This design was run with modified .lib files in place of the original ASAP7 PDK's. Gate delays, capacitances and power were changed (see the excerpt below), so these are not the results of the original ASAP7. The PDK's .lef, .gds and wire RC files are unchanged.

File: config.mk
export PLATFORM = asap7
export DESIGN_NAME = uart_program_loader_flat
export DESIGN_NICKNAME = d
export VERILOG_FILES = /design/src/rtl/uart_program_loader_pkg.sv /design/src/rtl/uart_program_loader_if.sv /design/src/rtl/uart_program_loader_uart_rx_byte.sv /design/src/rtl/uart_program_loader.sv /design/src/flat_wrapper.sv
export SDC_FILE = /design/constraint.sdc
export NUM_CORES = 1
export LEC_CHECK = 0
export BC_NLDM_LIB_FILES = /design/modified/asap7sc7p5t_AO_RVT_FF_nldm_211120.lib /design/modified/asap7sc7p5t_INVBUF_RVT_FF_nldm_220122.lib /design/modified/asap7sc7p5t_OA_RVT_FF_nldm_211120.lib /design/modified/asap7sc7p5t_SIMPLE_RVT_FF_nldm_211120.lib /design/modified/asap7sc7p5t_SEQ_RVT_FF_nldm_220123.lib
export BUFFER_PORTS_ARGS = -buffer_cell BUFx2_ASAP7_75t_R
export CAP_MARGIN = 20
export CORE_MARGIN = 1
export CORE_UTILIZATION = 55
export CORNER = BC
export DETAILED_ROUTE_END_ITERATION = 7
export GPL_TIMING_DRIVEN = 0
export PLACE_DENSITY = 0.83
export RECOVER_POWER = 100
export SKIP_LAST_GASP = 1
export SYNTH_ARGS = -nofsm -noshare
export SYNTH_HDL_FRONTEND = slang
export SYNTH_HIERARCHICAL = 1
export SYNTH_MINIMUM_KEEP_SIZE = 0
export SYNTH_SLANG_ARGS = --single-unit
File: constraint.sdc
# times in ps, capacitances in fF
create_clock -name clk -period 210 [get_ports clk]
set_clock_uncertainty 20 [all_clocks]
set_input_delay 10.5 -clock clk [delete_from_list [all_inputs] [get_ports clk]]
set_output_delay 10.5 -clock clk [all_outputs]
set_load 1 [all_outputs]
File: src/rtl/uart_program_loader_pkg.sv
// Shared definitions for the UART program loader: FSM encodings and 8N1 constants.
package uart_program_loader_pkg;

  localparam logic [7:0] SYNC_BYTE_DEFAULT = 8'hA5;

  localparam int   UART_DATA_BITS  = 8;
  localparam logic UART_IDLE_LEVEL = 1'b1;
  localparam logic UART_STOP_LEVEL = 1'b1;

  typedef enum logic [1:0] {
    RX_IDLE,
    RX_START,
    RX_DATA,
    RX_STOP
  } rx_state_e;

  typedef enum logic [1:0] {
    LD_IDLE,
    LD_COUNT,
    LD_DATA,
    LD_CHECK
  } ld_state_e;

endpackage

File: src/rtl/uart_program_loader_if.sv
// Text-memory write port: the loader drives it, the instruction memory receives it.
interface uart_program_loader_if #(
  parameter int ADDR_WIDTH = 8
) ();

  logic                  imem_we;
  logic [ADDR_WIDTH-1:0] imem_addr;
  logic [31:0]           imem_wdata;

  modport master (output imem_we, imem_addr, imem_wdata);
  modport slave  (input  imem_we, imem_addr, imem_wdata);

endinterface

File: src/rtl/uart_program_loader_uart_rx_byte.sv
// 8N1 UART byte receiver with two-flop synchronizer and centre sampling.
//
// state    | meaning
// RX_IDLE  | line idle, watching for a falling edge
// RX_START | half a bit after the edge; re-check start bit (high = false start)
// RX_DATA  | sampling 8 data bits LSB first at bit centres
// RX_STOP  | sampling stop bit; high -> valid, low -> frame_err
module uart_rx_byte
  import uart_program_loader_pkg::*;
#(
  parameter int CLKS_PER_BIT = 104
) (
  input  logic       clk,
  input  logic       rst,
  input  logic       rx_in,
  output logic [7:0] data,
  output logic       valid,
  output logic       frame_err
);

  localparam int TW = (CLKS_PER_BIT > 4) ? $clog2(CLKS_PER_BIT) : 2;
  localparam logic [TW-1:0] FULL_BIT = TW'(CLKS_PER_BIT - 1);
  localparam logic [TW-1:0] HALF_BIT = TW'(CLKS_PER_BIT / 2 - 1);
  localparam logic [2:0]    LAST_BIT = 3'(UART_DATA_BITS - 1);

  rx_state_e   state_q, state_d;
  logic        sync1_q, sync1_d;
  logic        sync2_q, sync2_d;
  logic        prev_q, prev_d;
  logic [TW-1:0] timer_q, timer_d;
  logic [2:0]  bit_idx_q, bit_idx_d;
  logic [7:0]  shift_q, shift_d;
  logic        valid_q, valid_d;
  logic        frame_err_q, frame_err_d;

  // State, synchronizer and datapath registers
  always_ff @(posedge clk) begin
    if (!rst) begin
      state_q     <= RX_IDLE;
      sync1_q     <= UART_IDLE_LEVEL;
      sync2_q     <= UART_IDLE_LEVEL;
      prev_q      <= UART_IDLE_LEVEL;
      timer_q     <= '0;
      bit_idx_q   <= '0;
      shift_q     <= '0;
      valid_q     <= 1'b0;
      frame_err_q <= 1'b0;
    end else begin
      state_q     <= state_d;
      sync1_q     <= sync1_d;
      sync2_q     <= sync2_d;
      prev_q      <= prev_d;
      timer_q     <= timer_d;
      bit_idx_q   <= bit_idx_d;
      shift_q     <= shift_d;
      valid_q     <= valid_d;
      frame_err_q <= frame_err_d;
    end
  end

  // Bit timing and next-state logic; valid/frame_err land one cycle after the stop sample
  always_comb begin
    state_d     = state_q;
    sync1_d     = rx_in;
    sync2_d     = sync1_q;
    prev_d      = sync2_q;
    timer_d     = timer_q;
    bit_idx_d   = bit_idx_q;
    shift_d     = shift_q;
    valid_d     = 1'b0;
    frame_err_d = 1'b0;

    if (timer_q != '0) timer_d = timer_q - 1'b1;

    unique case (state_q)
      RX_IDLE: begin
        if (prev_q && !sync2_q) begin
          state_d = RX_START;
          timer_d = HALF_BIT;
        end
      end
      RX_START: begin
        if (timer_q == '0) begin
          if (sync2_q) begin
            state_d = RX_IDLE;
          end else begin
            state_d   = RX_DATA;
            timer_d   = FULL_BIT;
            bit_idx_d = '0;
          end
        end
      end
      RX_DATA: begin
        if (timer_q == '0) begin
          shift_d   = {sync2_q, shift_q[7:1]};
          timer_d   = FULL_BIT;
          bit_idx_d = bit_idx_q + 3'd1;
          if (bit_idx_q == LAST_BIT) state_d = RX_STOP;
        end
      end
      RX_STOP: begin
        if (timer_q == '0) begin
          state_d = RX_IDLE;
          if (sync2_q == UART_STOP_LEVEL) valid_d = 1'b1;
          else                            frame_err_d = 1'b1;
        end
      end
      default: state_d = RX_IDLE;
    endcase
  end

  assign data      = shift_q;
  assign valid     = valid_q;
  assign frame_err = frame_err_q;

endmodule

File: src/rtl/uart_program_loader.sv
// Loads a framed program from UART into text memory and holds the core until it checks out.
//
// state    | meaning
// LD_IDLE  | waiting for the sync byte; other bytes ignored
// LD_COUNT | next byte is N (word count - 1)
// LD_DATA  | assembling little-endian words, writing each on its 4th byte
// LD_CHECK | next byte is the XOR checksum of all data bytes
module uart_program_loader
  import uart_program_loader_pkg::*;
#(
  parameter int          CLKS_PER_BIT = 104,
  parameter int          ADDR_WIDTH   = 8,
  parameter logic [7:0]  SYNC_BYTE    = SYNC_BYTE_DEFAULT,
  parameter int          TIMEOUT_BITS = 40
) (
  input  logic                    clk,
  input  logic                    rst,
  input  logic                    uart_rx,
  uart_program_loader_if.master   imem,
  output logic                    core_hold,
  output logic                    loading,
  output logic                    done,
  output logic                    error
);

  localparam int CW         = ADDR_WIDTH + 2;
  localparam int TO_CYCLES  = TIMEOUT_BITS * CLKS_PER_BIT;
  localparam int TOW        = $clog2(TO_CYCLES + 1);
  localparam logic [TOW-1:0] TO_RELOAD = TOW'(TO_CYCLES - 1);

  logic [7:0] rx_data;
  logic       rx_valid;
  logic       rx_frame_err;

  uart_rx_byte #(
    .CLKS_PER_BIT(CLKS_PER_BIT)
  ) u_rx (
    .clk      (clk),
    .rst      (rst),
    .rx_in    (uart_rx),
    .data     (rx_data),
    .valid    (rx_valid),
    .frame_err(rx_frame_err)
  );

  ld_state_e             state_q, state_d;
  logic [CW-1:0]         byte_cnt_q, byte_cnt_d;
  logic [ADDR_WIDTH-1:0] last_word_q, last_word_d;
  logic [23:0]           word_q, word_d;
  logic [7:0]            chk_q, chk_d;
  logic [TOW-1:0]        timer_q, timer_d;
  logic                  imem_we_q, imem_we_d;
  logic [ADDR_WIDTH-1:0] imem_addr_q, imem_addr_d;
  logic [31:0]           imem_wdata_q, imem_wdata_d;
  logic                  core_hold_q, core_hold_d;
  logic                  loading_q, loading_d;
  logic                  done_q, done_d;
  logic                  error_q, error_d;

  // Loader state and output registers
  always_ff @(posedge clk) begin
    if (!rst) begin
      state_q      <= LD_IDLE;
      byte_cnt_q   <= '0;
      last_word_q  <= '0;
      word_q       <= '0;
      chk_q        <= '0;
      timer_q      <= '0;
      imem_we_q    <= 1'b0;
      imem_addr_q  <= '0;
      imem_wdata_q <= '0;
      core_hold_q  <= 1'b1;
      loading_q    <= 1'b0;
      done_q       <= 1'b0;
      error_q      <= 1'b0;
    end else begin
      state_q      <= state_d;
      byte_cnt_q   <= byte_cnt_d;
      last_word_q  <= last_word_d;
      word_q       <= word_d;
      chk_q        <= chk_d;
      timer_q      <= timer_d;
      imem_we_q    <= imem_we_d;
      imem_addr_q  <= imem_addr_d;
      imem_wdata_q <= imem_wdata_d;
      core_hold_q  <= core_hold_d;
      loading_q    <= loading_d;
      done_q       <= done_d;
      error_q      <= error_d;
    end
  end

  // Frame parsing, word assembly, checksum and inter-byte timeout
  always_comb begin
    state_d      = state_q;
    byte_cnt_d   = byte_cnt_q;
    last_word_d  = last_word_q;
    word_d       = word_q;
    chk_d        = chk_q;
    timer_d      = timer_q;
    imem_we_d    = 1'b0;
    imem_addr_d  = imem_addr_q;
    imem_wdata_d = imem_wdata_q;
    core_hold_d  = core_hold_q;
    loading_d    = loading_q;
    done_d       = 1'b0;
    error_d      = error_q;

    if (timer_q != '0) timer_d = timer_q - 1'b1;

    if (rx_frame_err) begin
      // A corrupted byte poisons any frame in flight; the core stays held if it was.
      error_d   = 1'b1;
      loading_d = 1'b0;
      state_d   = LD_IDLE;
    end else if (rx_valid) begin
      timer_d = TO_RELOAD;
      unique case (state_q)
        LD_IDLE: begin
          if (rx_data == SYNC_BYTE) begin
            state_d     = LD_COUNT;
            error_d     = 1'b0;
            loading_d   = 1'b1;
            core_hold_d = 1'b1;
            byte_cnt_d  = '0;
            chk_d       = '0;
          end
        end
        LD_COUNT: begin
          if (int'(rx_data) >= (1 << ADDR_WIDTH)) begin
            error_d   = 1'b1;
            loading_d = 1'b0;
            state_d   = LD_IDLE;
          end else begin
            last_word_d = ADDR_WIDTH'(rx_data);
            state_d     = LD_DATA;
          end
        end
        LD_DATA: begin
          word_d = {rx_data, word_q[23:8]};
          chk_d  = chk_q ^ rx_data;
          if (byte_cnt_q[1:0] == 2'd3) begin
            imem_we_d    = 1'b1;
            imem_addr_d  = byte_cnt_q[CW-1:2];
            imem_wdata_d = {rx_data, word_q};
          end
          // Byte index tops out at 4*words-1, so the counter never wraps.
          if (byte_cnt_q == {last_word_q, 2'b11}) state_d = LD_CHECK;
          else                                    byte_cnt_d = byte_cnt_q + 1'b1;
        end
        LD_CHECK: begin
          state_d   = LD_IDLE;
          loading_d = 1'b0;
          if (rx_data == chk_q) begin
            done_d      = 1'b1;
            core_hold_d = 1'b0;
          end else begin
            error_d = 1'b1;
          end
        end
        default: state_d = LD_IDLE;
      endcase
    end else if (state_q != LD_IDLE && timer_q == '0) begin
      error_d   = 1'b1;
      loading_d = 1'b0;
      state_d   = LD_IDLE;
    end
  end

  assign imem.imem_we    = imem_we_q;
  assign imem.imem_addr  = imem_addr_q;
  assign imem.imem_wdata = imem_wdata_q;
  assign core_hold       = core_hold_q;
  assign loading         = loading_q;
  assign done            = done_q;
  assign error           = error_q;

endmodule

File: src/flat_wrapper.sv
// flat-port wrapper written by rule: the top's interface ports become plain ports
module uart_program_loader_flat import uart_program_loader_pkg::*;
#(
  parameter int          CLKS_PER_BIT = 104,
  parameter int          ADDR_WIDTH   = 8,
  parameter logic [7:0]  SYNC_BYTE    = SYNC_BYTE_DEFAULT,
  parameter int          TIMEOUT_BITS = 40
)
  (clk, rst, uart_rx, core_hold, loading, done, error, imem_imem_we, imem_imem_addr, imem_imem_wdata);
  uart_program_loader_if #(.ADDR_WIDTH(ADDR_WIDTH)) imem_i ();
  input  logic clk;
  input  logic rst;
  input  logic uart_rx;
  output logic core_hold;
  output logic loading;
  output logic done;
  output logic error;
  output wire logic [$bits(imem_i.imem_we)-1:0] imem_imem_we;
  output wire logic [$bits(imem_i.imem_addr)-1:0] imem_imem_addr;
  output wire logic [$bits(imem_i.imem_wdata)-1:0] imem_imem_wdata;
  assign imem_imem_we = imem_i.imem_we;
  assign imem_imem_addr = imem_i.imem_addr;
  assign imem_imem_wdata = imem_i.imem_wdata;
  uart_program_loader #(.CLKS_PER_BIT(CLKS_PER_BIT), .ADDR_WIDTH(ADDR_WIDTH), .SYNC_BYTE(SYNC_BYTE), .TIMEOUT_BITS(TIMEOUT_BITS)) u_core (.clk(clk), .rst(rst), .uart_rx(uart_rx), .imem(imem_i), .core_hold(core_hold), .loading(loading), .done(done), .error(error));
endmodule
File: asap7_excerpts/config.mk
# From asap7/config.mk (excerpt)
# The design's config.mk overrides what is set with ?=.
export DONT_USE_CELLS          = *x1p*_ASAP7* *xp*_ASAP7*
export DONT_USE_CELLS          += SDF* ICG*
export MIN_ROUTING_LAYER       ?= M2
export MIN_CLK_ROUTING_LAYER   ?= M4
export MAX_ROUTING_LAYER       ?= M7
File: asap7_excerpts/tech.lef
# From asap7/lef/asap7_tech_1x_201209.lef (excerpt)
LAYER M1
  TYPE ROUTING ;
  DIRECTION VERTICAL ;
  PITCH 0.036 ;
  WIDTH 0.018 ;
END M1
LAYER M2
  TYPE ROUTING ;
  DIRECTION HORIZONTAL ;
  WIDTH 0.018 ;
  PITCH 0.045 0.036 ;
END M2
LAYER M3
  TYPE ROUTING ;
  DIRECTION VERTICAL ;
  PITCH 0.036 ;
  WIDTH 0.018 ;
END M3
LAYER M4
  TYPE ROUTING ;
  DIRECTION HORIZONTAL ;
  PITCH 0.048 ;
  WIDTH 0.024 ;
END M4
LAYER M5
  TYPE ROUTING ;
  DIRECTION VERTICAL ;
  PITCH 0.048 ;
  WIDTH 0.024 ;
END M5
LAYER M6
  TYPE ROUTING ;
  DIRECTION HORIZONTAL ;
  PITCH 0.064 ;
  WIDTH 0.032 ;
END M6
LAYER M7
  TYPE ROUTING ;
  DIRECTION VERTICAL ;
  PITCH 0.064 ;
  WIDTH 0.032 ;
  TYPE ROUTING ;
  DIRECTION VERTICAL ;
END M7
# From asap7/lef/asap7sc7p5t_28_R_1x_220121a.lef (excerpt)
SITE asap7sc7p5t
  CLASS CORE ;
  SIZE 0.054 BY 0.270 ;
END asap7sc7p5t
File: asap7_excerpts/setRC.tcl
# From asap7/setRC.tcl (excerpt)
# Resistance in kohm and capacitance in fF, per um of wire. Final timing uses extracted values instead.
set_layer_rc -layer M2 -resistance 4.62311E-02 -capacitance 1.84542E-01
set_layer_rc -layer M3 -resistance 3.63251E-02 -capacitance 1.53955E-01
set_layer_rc -layer M4 -resistance 2.03083E-02 -capacitance 1.89434E-01
set_layer_rc -layer M5 -resistance 1.93005E-02 -capacitance 1.71593E-01
set_layer_rc -layer M6 -resistance 1.18619E-02 -capacitance 1.76146E-01
set_layer_rc -layer M7 -resistance 1.25311E-02 -capacitance 1.47030E-01
set_wire_rc -signal -resistance 3.23151E-02 -capacitance 1.73323E-01
set_wire_rc -clock -resistance 5.13971E-02 -capacitance 1.44549E-01
File: asap7_excerpts/modified/cells.lib
/* modified .lib (not the original values) */
/* Excerpt of the modified library that the flow read. It holds, for a selection of cell families,
   the type with the most total area after synthesis of the first run. Some cells of the worst setup
   path after synthesis of the first run are included. Delay tables are given for some arcs of that
   path, cut to the rows and columns near its slews and loads. Where several tables fit an arc's
   edges, the slowest sets its delay; tables that set no delay on this path are left out. The other
   tables are samples, cut to their first index points. Units and nominal conditions, the same in
   each file, are given once. Everything else is left out. */
/* /design/modified/asap7sc7p5t_AO_RVT_FF_nldm_211120.lib (modified) */
library (asap7sc7p5t_AO_RVT_FF_nldm_211120) {
  delay_model : table_lookup;
  capacitive_load_unit (1,ff);
  leakage_power_unit : "1pW";
  time_unit : "1ps";
  voltage_unit : "1V";
  input_threshold_pct_fall : 50;
  input_threshold_pct_rise : 50;
  nom_voltage : 0.77;
  output_threshold_pct_fall : 50;
  output_threshold_pct_rise : 50;
  slew_lower_threshold_pct_fall : 10;
  slew_lower_threshold_pct_rise : 10;
  slew_upper_threshold_pct_fall : 90;
  slew_upper_threshold_pct_rise : 90;
  lu_table_template (delay_template_7x7_x1) {
    variable_1 : input_net_transition;
    variable_2 : total_output_net_capacitance;
  }
  cell (AO21x1_ASAP7_75t_R) {
    area : 0.08748;
    leakage_power () {
      value : 68.0725;
    }
    pin (Y) {
      direction : output;
      function : "(A1 * A2) + (B)";
      timing () {
        related_pin : "A1";
        timing_sense : positive_unate;
        timing_type : combinational;
        cell_rise (delay_template_7x7_x1) {
          index_1 ("5, 10");
          index_2 ("0.72, 1.44");
          values ( \
            "10.0905, 11.952", \
            "10.809, 12.6735" \
          );
        }
      }
    }
    pin (A1) {
      direction : input;
      capacitance : 0.78741;
    }
    pin (A2) {
      direction : input;
      capacitance : 0.8054;
    }
    pin (B) {
      direction : input;
      capacitance : 0.805768;
    }
  }
}
/* /design/modified/asap7sc7p5t_INVBUF_RVT_FF_nldm_220122.lib (modified) */
library (asap7sc7p5t_INVBUF_RVT_FF_nldm_211120) {
  lu_table_template (delay_template_7x7_x1) {
    variable_1 : input_net_transition;
    variable_2 : total_output_net_capacitance;
  }
  cell (BUFx2_ASAP7_75t_R) {
    area : 0.0729;
    leakage_power () {
      value : 123.51;
    }
    pin (Y) {
      direction : output;
      function : "A";
    }
    pin (A) {
      direction : input;
      capacitance : 0.496256;
    }
  }
  cell (BUFx3_ASAP7_75t_R) {
    area : 0.08748;
    pin (Y) {
      direction : output;
      function : "A";
      timing () {
        related_pin : "A";
        timing_sense : positive_unate;
        timing_type : combinational;
        cell_rise (delay_template_7x7_x1) {
          index_1 ("5, 10, 20");
          index_2 ("5.76, 11.52, 23.04");
          values ( \
            "13.2582, 17.6162, 26.048", \
            "14.4848, 18.8366, 27.2695", \
            "16.7234, 21.04, 29.4756" \
          );
        }
      }
    }
    pin (A) {
      direction : input;
      capacitance : 0.596421;
    }
  }
  cell (INVx1_ASAP7_75t_R) {
    area : 0.04374;
    leakage_power () {
      value : 53.4906;
    }
    pin (Y) {
      direction : output;
      function : "!A";
      timing () {
        related_pin : "A";
        timing_sense : negative_unate;
        timing_type : combinational;
        cell_rise (delay_template_7x7_x1) {
          index_1 ("5, 10");
          index_2 ("0.72, 1.44, 2.88");
          values ( \
            "4.22141, 5.82654, 8.96965", \
            "5.42272, 7.19338, 10.3223" \
          );
        }
      }
    }
    pin (A) {
      direction : input;
      capacitance : 0.854645;
    }
  }
}
/* /design/modified/asap7sc7p5t_OA_RVT_FF_nldm_211120.lib (modified) */
library (asap7sc7p5t_OA_RVT_FF_nldm_211120) {
  lu_table_template (delay_template_7x7_x1) {
    variable_1 : input_net_transition;
    variable_2 : total_output_net_capacitance;
  }
  power_lut_template (power_template_7x7_x1) {
    variable_1 : input_transition_time;
    variable_2 : total_output_net_capacitance;
  }
  cell (OA211x2_ASAP7_75t_R) {
    area : 0.11664;
    leakage_power () {
      value : 108.771;
    }
    pin (Y) {
      direction : output;
      function : "(A1 * B * C) + (A2 * B * C)";
      timing () {
        related_pin : "A1";
        timing_sense : positive_unate;
        timing_type : combinational;
        cell_rise (delay_template_7x7_x1) {
          index_1 ("5, 10");
          index_2 ("1.44, 2.88");
          values ( \
            "13.9385, 16.0153", \
            "14.9607, 16.9686" \
          );
        }
      }
      internal_power () {
        related_pin : "C";
        when : "(!A1 * A2 * B)";
        rise_power (power_template_7x7_x1) {
          index_1 ("5, 10, 20");
          index_2 ("1.44, 2.88");
          values ( \
            "0.22494, 0.23082", \
            "0.222854, 0.228535", \
            "0.220265, 0.225065" \
          );
        }
      }
    }
    pin (A1) {
      direction : input;
      capacitance : 0.589871;
    }
    pin (A2) {
      direction : input;
      capacitance : 0.621757;
    }
    pin (B) {
      direction : input;
      capacitance : 0.476349;
    }
    pin (C) {
      direction : input;
      capacitance : 0.487514;
    }
  }
}
/* /design/modified/asap7sc7p5t_SIMPLE_RVT_FF_nldm_211120.lib (modified) */
library (asap7sc7p5t_SIMPLE_RVT_FF_nldm_250407) {
  lu_table_template (delay_template_7x7) {
    variable_1 : input_net_transition;
    variable_2 : total_output_net_capacitance;
  }
  power_lut_template (power_template_7x7) {
    variable_1 : input_transition_time;
    variable_2 : total_output_net_capacitance;
  }
  cell (AND2x4_ASAP7_75t_R) {
    area : 0.1458;
    pin (Y) {
      direction : output;
      function : "(A * B)";
      timing () {
        related_pin : "A";
        timing_sense : positive_unate;
        timing_type : combinational;
        cell_rise (delay_template_7x7) {
          index_1 ("10, 20");
          index_2 ("2.88, 5.76");
          values ( \
            "15.5878, 18.1618", \
            "17.3405, 19.9296" \
          );
        }
      }
    }
    pin (A) {
      direction : input;
      capacitance : 1.08316;
    }
    pin (B) {
      direction : input;
      capacitance : 1.04381;
    }
  }
  cell (AND3x1_ASAP7_75t_R) {
    area : 0.08748;
    cell_leakage_power : 85.1166;
    leakage_power () {
      value : 85.1166;
    }
    pin (Y) {
      direction : output;
      function : "(A * B * C)";
    }
    pin (A) {
      direction : input;
      capacitance : 0.627189;
    }
    pin (B) {
      direction : input;
      capacitance : 0.587949;
    }
    pin (C) {
      direction : input;
      capacitance : 0.6196;
    }
  }
  cell (NAND2x1_ASAP7_75t_R) {
    area : 0.08748;
    cell_leakage_power : 59.1485;
    leakage_power () {
      value : 59.1485;
    }
    pin (Y) {
      direction : output;
      function : "(!A) + (!B)";
      timing () {
        related_pin : "A";
        timing_sense : negative_unate;
        timing_type : combinational;
        cell_rise (delay_template_7x7) {
          index_1 ("5, 10");
          index_2 ("0.72, 1.44, 2.88");
          values ( \
            "6.66925, 8.39119, 11.7384", \
            "8.07882, 9.81105, 13.181" \
          );
        }
      }
      internal_power () {
        related_pin : "B";
        rise_power (power_template_7x7) {
          index_1 ("5, 10");
          index_2 ("0.72, 1.44, 2.88");
          values ( \
            "0.344459, 0.376605, 0.406018", \
            "0.314167, 0.342057, 0.374497" \
          );
        }
      }
    }
    pin (A) {
      direction : input;
      capacitance : 1.26241;
    }
    pin (B) {
      direction : input;
      capacitance : 1.26424;
    }
  }
  cell (NOR2x1_ASAP7_75t_R) {
    area : 0.08748;
    cell_leakage_power : 44.9554;
    leakage_power () {
      value : 44.9554;
    }
    pin (Y) {
      direction : output;
      function : "(!A * !B)";
      timing () {
        related_pin : "A";
        timing_sense : negative_unate;
        timing_type : combinational;
        cell_rise (delay_template_7x7) {
          index_1 ("5, 10, 20");
          index_2 ("0.72, 1.44");
          values ( \
            "5.14832, 6.5817", \
            "6.07307, 7.5522", \
            "7.26445, 9.02797" \
          );
        }
      }
    }
    pin (A) {
      direction : input;
      capacitance : 1.38359;
    }
    pin (B) {
      direction : input;
      capacitance : 1.40232;
    }
  }
  cell (OR3x1_ASAP7_75t_R) {
    area : 0.08748;
    cell_leakage_power : 80.0874;
    leakage_power () {
      value : 80.0874;
    }
    pin (Y) {
      direction : output;
      function : "(A) + (B) + (C)";
      timing () {
        related_pin : "A";
        timing_sense : positive_unate;
        timing_type : combinational;
        cell_rise (delay_template_7x7) {
          index_1 ("5, 10");
          index_2 ("0.72, 1.44");
          values ( \
            "7.18958, 8.68759", \
            "8.20238, 9.70229" \
          );
        }
      }
    }
    pin (A) {
      direction : input;
      capacitance : 0.666769;
    }
    pin (B) {
      direction : input;
      capacitance : 0.625451;
    }
    pin (C) {
      direction : input;
      capacitance : 0.659193;
    }
  }
  cell (XNOR2x1_ASAP7_75t_R) {
    area : 0.17496;
    pin (Y) {
      direction : output;
      function : "(A * B) + (!A * !B)";
      timing () {
        related_pin : "B";
        timing_sense : positive_unate;
        timing_type : combinational;
        when : "A";
        cell_rise (delay_template_7x7) {
          index_1 ("10, 20, 40");
          index_2 ("0.72, 1.44");
          values ( \
            "13.5703, 14.8533", \
            "15.1029, 16.3995", \
            "17.3725, 18.6939" \
          );
        }
      }
    }
    pin (A) {
      direction : input;
      capacitance : 1.88297;
    }
    pin (B) {
      direction : input;
      capacitance : 1.90315;
    }
  }
  cell (XOR2x2_ASAP7_75t_R) {
    area : 0.16038;
    cell_leakage_power : 145.102;
    leakage_power () {
      value : 145.102;
    }
    pin (Y) {
      direction : output;
      function : "(A * !B) + (!A * B)";
    }
    pin (A) {
      direction : input;
      capacitance : 1.11533;
    }
    pin (B) {
      direction : input;
      capacitance : 1.21155;
    }
  }
}
/* /design/modified/asap7sc7p5t_SEQ_RVT_FF_nldm_220123.lib (modified) */
library (asap7sc7p5t_SEQ_RVT_FF_nldm_220123) {
  lu_table_template (delay_template_7x7) {
    variable_1 : input_net_transition;
    variable_2 : total_output_net_capacitance;
  }
  power_lut_template (passive_power_template_7x1) {
    variable_1 : input_transition_time;
  }
  cell (DFFHQNx1_ASAP7_75t_R) {
    area : 0.2916;
    leakage_power () {
      value : 197.414;
    }
    pin (QN) {
      direction : output;
      function : "IQN";
      timing () {
        related_pin : "CLK";
        timing_sense : non_unate;
        timing_type : rising_edge;
        cell_rise (delay_template_7x7) {
          index_1 ("5, 10");
          index_2 ("2.88, 5.76, 11.52");
          values ( \
            "22.5424, 27.3742, 35.8321", \
            "23.3583, 28.2009, 36.6658" \
          );
        }
      }
    }
    pin (CLK) {
      direction : input;
      capacitance : 0.53767;
      internal_power () {
        when : "(!D * !QN)";
        fall_power (passive_power_template_7x1) {
          index_1 ("5, 10, 20");
          values ( \
            "0.510957, 0.506832, 0.503161" \
          );
        }
      }
    }
    pin (D) {
      direction : input;
      capacitance : 0.639991;
    }
    ff (IQN,IQNN) {
      clocked_on : "CLK";
      next_state : "!D";
    }
  }
}
The following results are with the modified .lib, not the original.
# Yosys cells after proc, flatten, opt, wreduce, memory -nomap -nowiden
# Cells that the tools add are included.
# op_classes
n_reduce_logical,31
eq_ne,26
n_mux,46
bitwise_logic,6
n_addsub,4
# op_table
cell,n
2-to-1 mux 13 bit,3
2-to-1 mux 7 bit,5
one-hot mux 7 bit (3 select lines),1
2-to-1 mux 10 bit,2
2-to-1 mux 2 bit,10
one-hot mux 10 bit (2 select lines),1
one-hot mux 2 bit (4 select lines),2
one-hot mux 8 bit (2 select lines),1
AND reduction 4 bit,4
AND reduction 3 bit,5
AND reduction 5 bit,3
"!= test 2 bit, second input constant",7
zero test 13 bit,1
2-to-1 mux 1 bit,13
nonzero test 13 bit,1
"subtractor 13 x 1 -> 13 bit, second input constant",1
"adder 10 x 1 -> 10 bit, second input constant",1
equality test 10 bit,1
"equality test 2 bit, second input constant",5
nonzero test 2 bit,5
2-to-1 mux 3 bit,3
equality test 8 bit,1
"equality test 8 bit, second input constant",1
2-to-1 mux 8 bit,1
other kinds (23),35
# word_totals
elab_cells,135
in_bits,3
ff_bits,135
out_inout_bits,45

# Logic depth before layout (Yosys ltp)
# Gate-level depths: netlist of the first run.
# logic_depth
ltp_word,5
mapped_depth,9
depth_no_buf,7

# Hierarchy
# The synthesis of the first run kept the hierarchy.
# modules_own_cells
mod,instances,area_per_inst_um2,seq_area_each_um2,cells_each
uart_program_loader,1,75.072,32.076,587
uart_rx_byte,1,17.350,7.290,131

# Least setup slack after synthesis of the first run
# Ideal clock, no wire load.
# synth_path
kind,register to register
start,reg u_core.timer_q[0]
end,reg u_core.timer_q[11]
arrival_time_ps,161.1
stages_incl_launch_ff,8
t_required_ps,181.9
path_buffers,1
path_slack_ps,20.8
setup_ps,8.1
synth_period_minus_slack_ps,189.2
path_cell_list,DFFHQNx1 -> AND4x1 -> BUFx3 -> AND2x4 -> AND3x2 -> AND3x1 -> XNOR2x1 -> AND3x2
# synth_between
elab_chain_len,4
word_cells_on_any_way,5
classes_between,add/sub: 1; mux: 3; reduce/logical: 1
# synth_lines
element,line_no,source
from (decl),uart_program_loader.sv:51,"logic [TOW-1:0] timer_q, timer_d;"
from (signal assigned),uart_program_loader.sv:82,timer_q <= timer_d;
subtractor 13 x 1 -> 13 bit or nonzero test 13 bit (tied branches),uart_program_loader.sv:109,if (timer_q != '0) timer_d = timer_q - 1'b1;
2-to-1 mux 13 bit *,uart_program_loader.sv:109,
2-to-1 mux 13 bit,uart_program_loader.sv:116,end else if (rx_valid) begin
2-to-1 mux 13 bit *,uart_program_loader.sv:111,if (rx_frame_err) begin
# Every way passes the cells marked *; elsewhere a longest branch is shown, timed or not.
# A chain may end at the register's enable or synchronous reset.

# Worst setup path in the final report of the first run
# Same ends and word-level chain as after synthesis.

# The excerpt's cells in the synthesized netlist of the first run
# synth_cells_by_type
cell_type,n,total_area_um2
DFFHQNx1,135,39.366
OA211x2,91,10.614
NAND2x1,65,5.686
INVx1,110,4.811
BUFx2,53,3.864
AO21x1,39,3.412
OR3x1,29,2.537
AND3x1,27,2.362
XOR2x2,12,1.925
NOR2x1,9,0.787
BUFx3,6,0.525
AND2x4,3,0.437
XNOR2x1,1,0.175
other types (28),138,15.921
total,718,92.423

# Worst setup path after synthesis of the first run, arc by arc
# Ideal clock, no wire load.
# synth_launch
kind,register to register
launch_clk_at_ps,0.0
# synth_arcs
cell_type,pins,edges,input_transition_ps,fanout,output_load_fF,cell_delay_ps
DFFHQNx1,CLK -> QN,rise -> rise,0.0,5,4.18,23.9
AND4x1,A -> Y,rise -> rise,17.6,1,0.60,22.3
BUFx3,A -> Y,rise -> rise,10.0,6,6.47,15.0
AND2x4,A -> Y,rise -> rise,13.2,5,4.56,17.6
AND3x2,C -> Y,rise -> rise,11.2,3,2.38,24.3
AND3x1,C -> Y,rise -> rise,13.6,1,1.89,22.9
XNOR2x1,B -> Y,rise -> rise,16.3,1,0.62,14.4
AND3x2,C -> Y,rise -> rise,10.8,1,0.64,20.6
# synth_path_end
arrival_time_ps,161.1
t_required_ps,181.9
path_slack_ps,20.8

The following results are with the modified .lib, not the original.
==> impl_metrics.yaml, run 1 <==
status:
  run_status: "complete, no violations"
worst_setup_path:
  critPathKind: "flop to flop"
  critPathLaunch: "u_core/timer_q[0]"
  worst_ep_arrival_time_ps: 220
  endpoint_kind: "flop"
  crit_path_max_fanout: 6
  cp-start-kind: "flop"
  timing.rr.start: "u_core/timer_q[0]"
  cp_data_required_time_ps: 230
routing:
  routed_wl_um: 1690
  vias: 6455
  dr.pass1.iters: 4
  drc: 0
  wl_per_cell_um: 1.87
  ant_nets: 0
  via_per_inst: 7.15
  initialDrtViolationCount: 146
timing:
  final.min_clock_period_ps: 199
  fin_hold_ws_ps: 7.06
  drv_slew: 0
  setup_violations: 0
  setup_tns_ps: 0
  slew_headroom_pct: 83.9
  post-route-period-util_pct: 95.0
  rsz0062_at_grt: "false"
  hold_violations: 0
  max_clock_freq_mhz: 5010
  tightest_slew_ps: 51.6
synthesis:
  yosysUniqueCellTypes: 41
  netlist_top_cells_area: "DFFHQNx1 43%, OA211x2 11%, NAND2x1 6.2%"
  synth-seq-area-share_pct: 42.6
  yosys.area.top_type: "DFFHQNx1"
  syn-cell-area_sq_um: 92.4
  synth_cells: 718
  synth_seq_cells: 135
  syn_nets: 721
  synth_warnings: 34
  synth_area_per_cell_sq_um: 0.129
  yosys.area.top_type_share_pct: 42.6
floorplan:
  rows: 47
  die_h_um: 15.0
  core_area_sq_um: 164
  ioPinCount: 48
  die_area_sq_um: 224
  start_util_pct: 56.4
  die_width_um: 15.0
power_and_ir_drop:
  vdd_drop_max_uv: 8900
  p_per_area_mw_per_mm2: 26000
  power_frac_seq_pct: 30.0
  power_report.internal_total_w: 0.00192
  p_sw_w: 0.000787
  power.share.clock_pct: 46.7
  swShare_pct: 29.0
  p_leak_nw: 87.9
  p_comb_share_pct: 23.3
global_route:
  grt_usage_pct: 9.35
  grt_pass1_vias: 6041
  grt_pass1_wl_um: 2800
  grt_max_degree: 17
  grt_overflow: 0
layout:
  fin_util_pct: 63.8
  mostFrequentLayoutCells: "135 x DFFHQNx1, 117 x BUFx2, 110 x INVx1, 91 x OA211x2, 65 x NAND2x1"
  diodes: 0
  multi_input_area_sq_um: 43.2
  nFillCells: 843
  regArea_sq_um: 39.4
  final_common_cell: "DFFHQNx1"
  final_nets: 799
  areaGrowthSynthToFinish_pct: 13.0
  drive_above_1_share_pct: 40.0
cts:
  clock_latency_ps: 47
  root_buffer: "BUFx4"
  cts_resized: 0
  cts.sinks: 135
  numCtsBuffers: 17
  cts_tree: "done"
  path_clk_slew_ps: 10
  htree_levels: 4
  clock_path_buffers: 2
place:
  gp_congestion: 0.558
  dp.final_hpwl_um: 1220
  io_buffers: 47
worst_hold_path:
  holdCritStartpoint: "u_core/u_rx/sync1_q"
  hold_path.class: "flop to flop"
run:
  cap_violations: 0
## stage by stage
| stage | cells | worst slack (ps) | total power [W] | area (sq um) |
|---|---|---|---|---|
| after CTS | 903 | 16.5 | 0.00274 | 105 |
| after detailed placement | 859 | 16.0 | 0.00148 | 98.6 |
| after global routing | 903 | 7.00 | 0.00277 | 104 |
| after floorplan | 718 | 20.8 | 0.00143 | 92.4 |
| final | 903 | 10.6 | 0.00271 | 104 |
| after global placement | 859 | 16.9 | 0.00147 | 98.6 |
## worst max-delay path: stages, from the launching register on
cell and delay (ps):
DFFHQNx1 26, AND4x1 23, BUFx2 18, AND2x4 19
AND3x1 25, AND3x1 24, XNOR2x1 15, AND3x2 21
## path summary, 6_finish.rpt
path	end	cells past startpoint	slack [ps]
setup / recovery	u_core/timer_q[11]	7	11
hold / removal	u_core/u_rx/prev_d	2	7
setup reg to reg	u_core/timer_q[11]	7	11
hold reg to reg	u_core/u_rx/prev_d	2	7
## power by group through the flow
stage | clock network, W | logic (W) | registers (W)
finish | 0.00127 | 0.000632 | 0.000812
detailed placement | 0 | 0.000648 | 0.000832
global placement | 0 | 0.000637 | 0.000829
CTS | 0.00127 | 0.000657 | 0.000814
global route | 0.00130 | 0.000658 | 0.000815
floorplan | 0 | 0.000603 | 0.000826
## state kept, by name, summed over array words and instances, names as in the netlist, 2 cells and up
signal and flops:
u_core/imem.imem_addr 8, u_core/byte_cnt_q 10, u_core/u_rx/timer_q 7, u_core/imem.imem_wdata 32
u_core/state_q 2, u_core/chk_q 8, u_core/u_rx/data 8, u_core/last_word_q 8
u_core/u_rx/state_q 2, u_core/u_rx/bit_idx_q 3, u_core/timer_q 13, u_core/word_q 24
## cells by family after synthesis
group	Yosys count	share of synthesized area (%)
flip-flops	135	42.6
buffers and inverters	173	10.4
AO/OA/AOI/OAI	196	23.4
AND/OR/NAND/NOR	194	20.1
XOR/XNOR	20	3.49
## what timing repair did
item	CTS	global route
endpoints found under the hold margin	34	0
setup buffers	0	0
hold buffers	12	0
## metal layers
metal / global-route usage, % / wire, um / vias to the layer above
M7: 0 / 0 / -
M6: 0 / 0 / 0
M5: 2.49 / 32 / 0
M4: 2.48 / 124 / 37
M3: 20.1 / 889 / 338
M2: 20.1 / 647 / 3500
M1: - / - / 2580
## cell usage after synthesis, drive strengths merged
master,n
OA21,30
AND5,4
AO21,40
BUF,62
OAI22,1
AO211,1
AO222,1
AND3,29
AOI211,1
DFFHQN,135
NOR2,9
NAND2,65
OR4,6
AOI21,14
XOR2,12
OAI21,11
OR5,1
XNOR2,8
OR3,30
NOR3,2
INV,111
AND4,19
OA211,91
AND2,20
AO22,1
NAND3,5
AO32,1
AO221,4
OR2,4
## area by class of cell
cell class	count	share of cell area, %
plain buffers	62	4.44
clock buffers	23	4.52
clock inverters	9	0.614
inverters	111	4.66
multi-input cells	410	41.3
flip-flops and latches	135	37.7
well taps	94	2.62
repair buffers	59	4.12
No activity file was read; power rests on OpenSTA's default activity.
==> run 2: changes to the inputs <==
PLACE_DENSITY = 0.79   (was 0.83)
The following results are with the modified .lib, not the original.
==> impl_metrics.yaml, run 2 (synthesized netlist as in run 1, its figures left out) <==
worst_setup_path:
  crit_chain: "AND4x1, BUFx2, AND2x4, AND3x1, AND3x1, XNOR2x1, AND3x2"
  endpoint_kind: "flop"
  worst_ep_arrival_time_ps: 220
  crit_path_max_fanout: 6
  max_stage_delay_ps: 26
  crit_slowest_cell: "DFFHQNx1"
  critPathKind: "flop to flop"
  r2r_cells: 7
  cp_data_required_time_ps: 230
  crit_top_cell: "AND3x1"
  cp-start-kind: "flop"
cts:
  clock_path_buffers: 2
  root_buffer: "BUFx4"
  cts_tree: "done"
  numCtsBuffers: 17
  path_clk_slew_ps: 9
  cts.sinks: 135
  clock_latency_ps: 47
  htree_levels: 4
global_route:
  grt_max_degree: 17
  grt_pass1_vias: 6095
  grt_pass1_wl_um: 2810
  grt_usage_pct: 9.39
  grt_overflow: 0
layout:
  diodes: 0
  final_common_cell: "DFFHQNx1"
  mostFrequentLayoutCells: "135 x DFFHQNx1, 116 x BUFx2, 110 x INVx1, 91 x OA211x2, 65 x NAND2x1"
  final_nets: 799
  areaGrowthSynthToFinish_pct: 13.1
  largest_reg_flops: 32
  drive_above_1_share_pct: 39.9
  final_cells: 901
worst_hold_path:
  hold_path.class: "flop to flop"
  hold_depth: 2
place:
  dp.final_hpwl_um: 1220
  place_inst: 859
  gp_congestion: 0.560
  io_buffers: 47
timing:
  tightest_slew_ps: 53.3
  slew_headroom_pct: 83.3
  post-route-period-util_pct: 95.0
  drv_slew: 0
  final.min_clock_period_ps: 199
  rsz0062_at_grt: "false"
  hold_violations: 0
  max_clock_freq_mhz: 5010
  setup_violations: 0
  setup_tns_ps: 0
floorplan:
  start_util_pct: 56.4
  die_area_sq_um: 224
  die_width_um: 15.0
  rows: 47
  ioPinCount: 48
  core_area_sq_um: 164
  die_h_um: 15.0
power_and_ir_drop:
  swShare_pct: 27.8
  power.share.clock_pct: 46.8
  p_sw_w: 0.000757
  power_report.internal_total_w: 0.00197
  p_per_area_mw_per_mm2: 26100
  p_comb_share_pct: 23.4
  vdd_drop_max_uv: 9540
  p_total_w: 0.00273
  p_leak_nw: 88.2
  power_frac_seq_pct: 29.8
routing:
  ant_nets: 0
  vias: 6424
  via_per_inst: 7.13
  drc: 0
  routed_wl_um: 1690
  initialDrtViolationCount: 131
  wl_per_cell_um: 1.87
  dr.pass1.iters: 4
run:
  cap_violations: 0
status:
  run_status: "complete, no violations"
run 2: cell types whose count changed in the layout (fill, tap and decap cells not counted):
| cell | delta |
|---|---|
| BUFx16f | +1 |
| BUFx2 | -1 |
| BUFx4 | +1 |
| INVx2 | +1 |
| INVx3 | -2 |
| INVx4 | -2 |
run 2: area by class of cell:
type	instances	area [sq um]
multi-input cells	410	43.2
plain buffers	62	4.71
clock inverters	6	0.379
fillers	824	59.3
flip-flops and latches	135	39.4
well taps	94	2.74
inverters	111	4.87
clock buffers	24	5.00
repair buffers	59	4.30
run 2: final timing paths:
| check | from | end | slack, ps |
|---|---|---|---|
| worst min-delay path | u_core/u_rx/sync1_q | u_core/u_rx/prev_d | 7 |
| worst max register to register | u_core/timer_q[0] | u_core/timer_q[11] | 11 |
| worst max-delay path | u_core/timer_q[0] | u_core/timer_q[11] | 11 |
| worst min register to register | u_core/u_rx/sync1_q | u_core/u_rx/prev_d | 7 |
run 2: per-layer routing:
metal	vias up	track usage [%]	wire, um
M7	-	0	0
M6	0	0	0
M5	0	2.71	37
M4	49	2.83	135
M3	334	19.5	870
M2	3462	20.5	646
M1	2579	-	-
run 2: critical path, delay by kind of cell (launching register included):
kind          cells  cell delay [ps]
flops             1               26
simple gates      5              112
xor+xnor          1               15
buf+inv           1               18
run 2: what timing repair did:
item                                   CTS  global route
resized for setup                        0             0
setup buffers                            0             0
hold buffers                            12             0
endpoints found under the hold margin   36             0
run 2: stage by stage:
stage                     cell area (sq um)  utilization [%]  worst slack (ps)  hold WS (ps)
after floorplan                        92.4                -              20.8         -7.35
after global placement                 98.6             60.2              16.9         -1.71
after detailed placement               98.6             60.2              16.1         -1.44
after CTS                               105             64.0              15.5          6.02
after global routing                    105             63.8              6.86          5.91
final                                   105             63.8              10.6          7.17
run 2: power by group through the flow:
stage | registers (W) | logic, W | clock network [W]
floorplan | 0.000826 | 0.000603 | 0
global placement | 0.000829 | 0.000637 | 0
detailed placement | 0.000831 | 0.000646 | 0
CTS | 0.000814 | 0.000655 | 0.00128
global route | 0.000815 | 0.000662 | 0.00131
finish | 0.000813 | 0.000639 | 0.00128
==> run 3: changes to the inputs <==
ABC_AREA = 1   (was not set)
The following results are with the modified .lib, not the original.
==> impl_metrics.yaml, run 3 <==
status:
  run_status: "complete, no violations"
synthesis:
  yosys.area_share.simple_pct: 16.4
  synth_warnings: 34
  yosysUniqueCellTypes: 37
  synth_xor_area_share_pct: 3.19
  synth_seq_cells: 135
  yosys.area.top_type: "DFFHQNx1"
  synth_top_cells_by_count: "142 x INVx1, 136 x OA21x2, 135 x DFFHQNx1"
  synth_cells: 752
  synth-seq-area-share_pct: 41.2
  async_flop_share_pct: 0
  yosys.cell_count.top_type: "INVx1"
  netlist_top_cells_area: "DFFHQNx1 41%, OA21x2 15%, INVx1 6.5%"
  synth_area_per_cell_sq_um: 0.127
  yosys.area.top_type_share_pct: 41.2
  synth_compound_area_share_pct: 27.2
  syn-cell-area_sq_um: 95.6
  synth_comb_area_leader: "compound AO/OA/AOI/OAI gates"
  syn_nets: 755
  synthAdderAreaFrac_pct: 0
  synthFlopType: "DFFHQNx1"
worst_hold_path:
  hold_depth: 1
  holdCritStartpoint: "u_core/core_hold"
  min_to: "u_core/core_hold"
  hold_path.class: "flop to flop"
layout:
  drive_above_1_share_pct: 38.1
  diodes: 0
  final_cells: 939
  regArea_sq_um: 39.4
  multi_input_area_sq_um: 44.4
  largest_reg_flops: 32
  final_nets: 833
  final_common_cell: "INVx1"
  mostFrequentLayoutCells: "143 x INVx1, 136 x OA21x2, 135 x DFFHQNx1, 89 x BUFx2, 55 x NOR2x1"
  areaGrowthSynthToFinish_pct: 11.6
  nFillCells: 875
cts:
  numCtsBuffers: 17
  cts_tree: "done"
  clock_path_buffers: 2
  path_clk_slew_ps: 11
  cts_resized: 0
  cts.sinks: 135
  clock_latency_ps: 47
  root_buffer: "BUFx4"
  htree_levels: 4
routing:
  drc: 0
  ant_nets: 0
  vias: 6147
  routed_wl_um: 1590
  via_per_inst: 6.55
  dr.pass1.iters: 4
  initialDrtViolationCount: 72
  wl_per_cell_um: 1.70
global_route:
  grt_overflow: 0
  grt_pass1_vias: 5854
  grt_max_degree: 17
  grt_pass1_wl_um: 2690
  grt_usage_pct: 8.90
place:
  place_inst: 895
  io_buffers: 47
  gp_congestion: 0.547
  dp.final_hpwl_um: 1200
worst_setup_path:
  endpoint_kind: "flop"
  crit_top_cell: "BUFx2"
  max_stage_delay_ps: 24
  crit_path_max_fanout: 10
  cp-start-kind: "flop"
  r2r-end: "u_core/last_word_q[3]"
  r2r_cells: 10
  r2r_slack_ps: 7
  worst_ep_arrival_time_ps: 224
  crit_chain: "INVx1, BUFx6f, INVx4, NOR2x1, BUFx2, AND3x1, BUFx2, BUFx2, AO21x1, AND2x2"
  critPathKind: "flop to flop"
  cp_data_required_time_ps: 231
  crit_slowest_cell: "BUFx2"
  timing.rr.start: "u_core/u_rx/valid"
timing:
  slew_headroom_pct: 77.8
  setup_violations: 0
  max_clock_freq_mhz: 4920
  post-route-period-util_pct: 96.8
  drv_slew: 0
  hold_violations: 0
  final.min_clock_period_ps: 203
  tightest_slew_ps: 71.0
  setup_tns_ps: 0
  rsz0062_at_grt: "false"
floorplan:
  die_width_um: 15.2
  die_area_sq_um: 230
  ioPinCount: 48
  rows: 48
  die_h_um: 15.2
  core_area_sq_um: 170
  start_util_pct: 56.2
power_and_ir_drop:
  p_per_area_mw_per_mm2: 27200
  p_leak_nw: 89.3
  vdd_drop_max_uv: 9330
run:
  cap_violations: 0
[run 3: cell count changes after synthesis, sizes merged, moves of 26 or more]
cell	previous run	this run
OA21	30	136
OA211	91	6
NOR2	9	60
INV	111	150
OAI21	11	42
OR3	30	4
[run 3: cell type report]
| cell class | instances | area share [%] |
|---|---|---|
| flip-flops and latches | 135 | 36.9 |
| repair buffers | 59 | 4.03 |
| well taps | 96 | 2.63 |
| inverters | 150 | 6.30 |
| multi-input cells | 423 | 41.6 |
| clock inverters | 14 | 1.16 |
| plain buffers | 44 | 3.86 |
| clock buffers | 18 | 3.46 |
[run 3: metrics by stage]
step | hold slack [ps] | area [sq um] | utilization (%) | power [W] | setup slack, ps
after detailed placement | -1.65 | 102 | 59.9 | 0.00180 | 7.26
after global placement | -1.89 | 102 | 59.9 | 0.00178 | 9.05
final | 0.103 | 107 | 62.7 | 0.00290 | 6.81
after global routing | 0.979 | 107 | 62.7 | 0.00299 | 0.601
after CTS | 0.184 | 107 | 63.2 | 0.00297 | 7.90
after floorplan | -4.14 | 95.6 | - | 0.00173 | 25.8
[run 3: worst max path at each step]
| stage | startpoint | endpoint | slack [ps] |
|---|---|---|---|
| 2_1_floorplan | u_core/u_rx/data[5] | u_core/byte_cnt_q[2] | 26 |
| 3_3_place_gp | u_core/u_rx/data[5] | u_core/byte_cnt_q[2] | 9 |
| 3_5_place_dp | u_core/u_rx/data[7] | u_core/byte_cnt_q[2] | 7 |
| 4_1_cts | u_core/u_rx/data[7] | u_core/byte_cnt_q[2] | 8 |
| 5_1_grt | u_core/u_rx/data[7] | u_core/byte_cnt_q[3] | 0.6 |
| 6_report | u_core/u_rx/valid | u_core/last_word_q[3] | 7 |
[run 3: worst max-delay path: cells and delay by family, from the launching register on]
family	cells	cell delay, ps
AO/OA/AOI/OAI	1	14
buffers and inverters	6	91
flip-flops	1	18
AND/OR/NAND/NOR	3	49
[run 3: report_power, final]
| group | switching, W | internal, W | total, W |
|---|---|---|---|
| sequential | 0.0000809 | 0.000784 | 0.000865 |
| clock | 0.000465 | 0.000705 | 0.00117 |
| combinational | 0.000537 | 0.000332 | 0.000869 |
[run 3: logic make-up after synthesis]
kind of cell | after synthesis
and+or+nand+nor | 159
buffers and inverters | 194
xor gates and xnor gates | 19
AOI/OAI and AO/OA | 245
DFF | 135
[run 3: per-layer routing]
metal	routed length, um	vias to the layer above	global-route usage [%]
M2	636	3310	20.0
M7	0	-	0
M3	805	267	18.3
M1	-	2534	-
M6	0	0	0
M5	28	0	2.33
M4	123	36	2.60
[run 3: timing repair]
action,CTS,global route
hold endpoints to repair,72,0
setup buffers,0,2
endpoints found under the setup margin,0,2
hold buffers,10,0
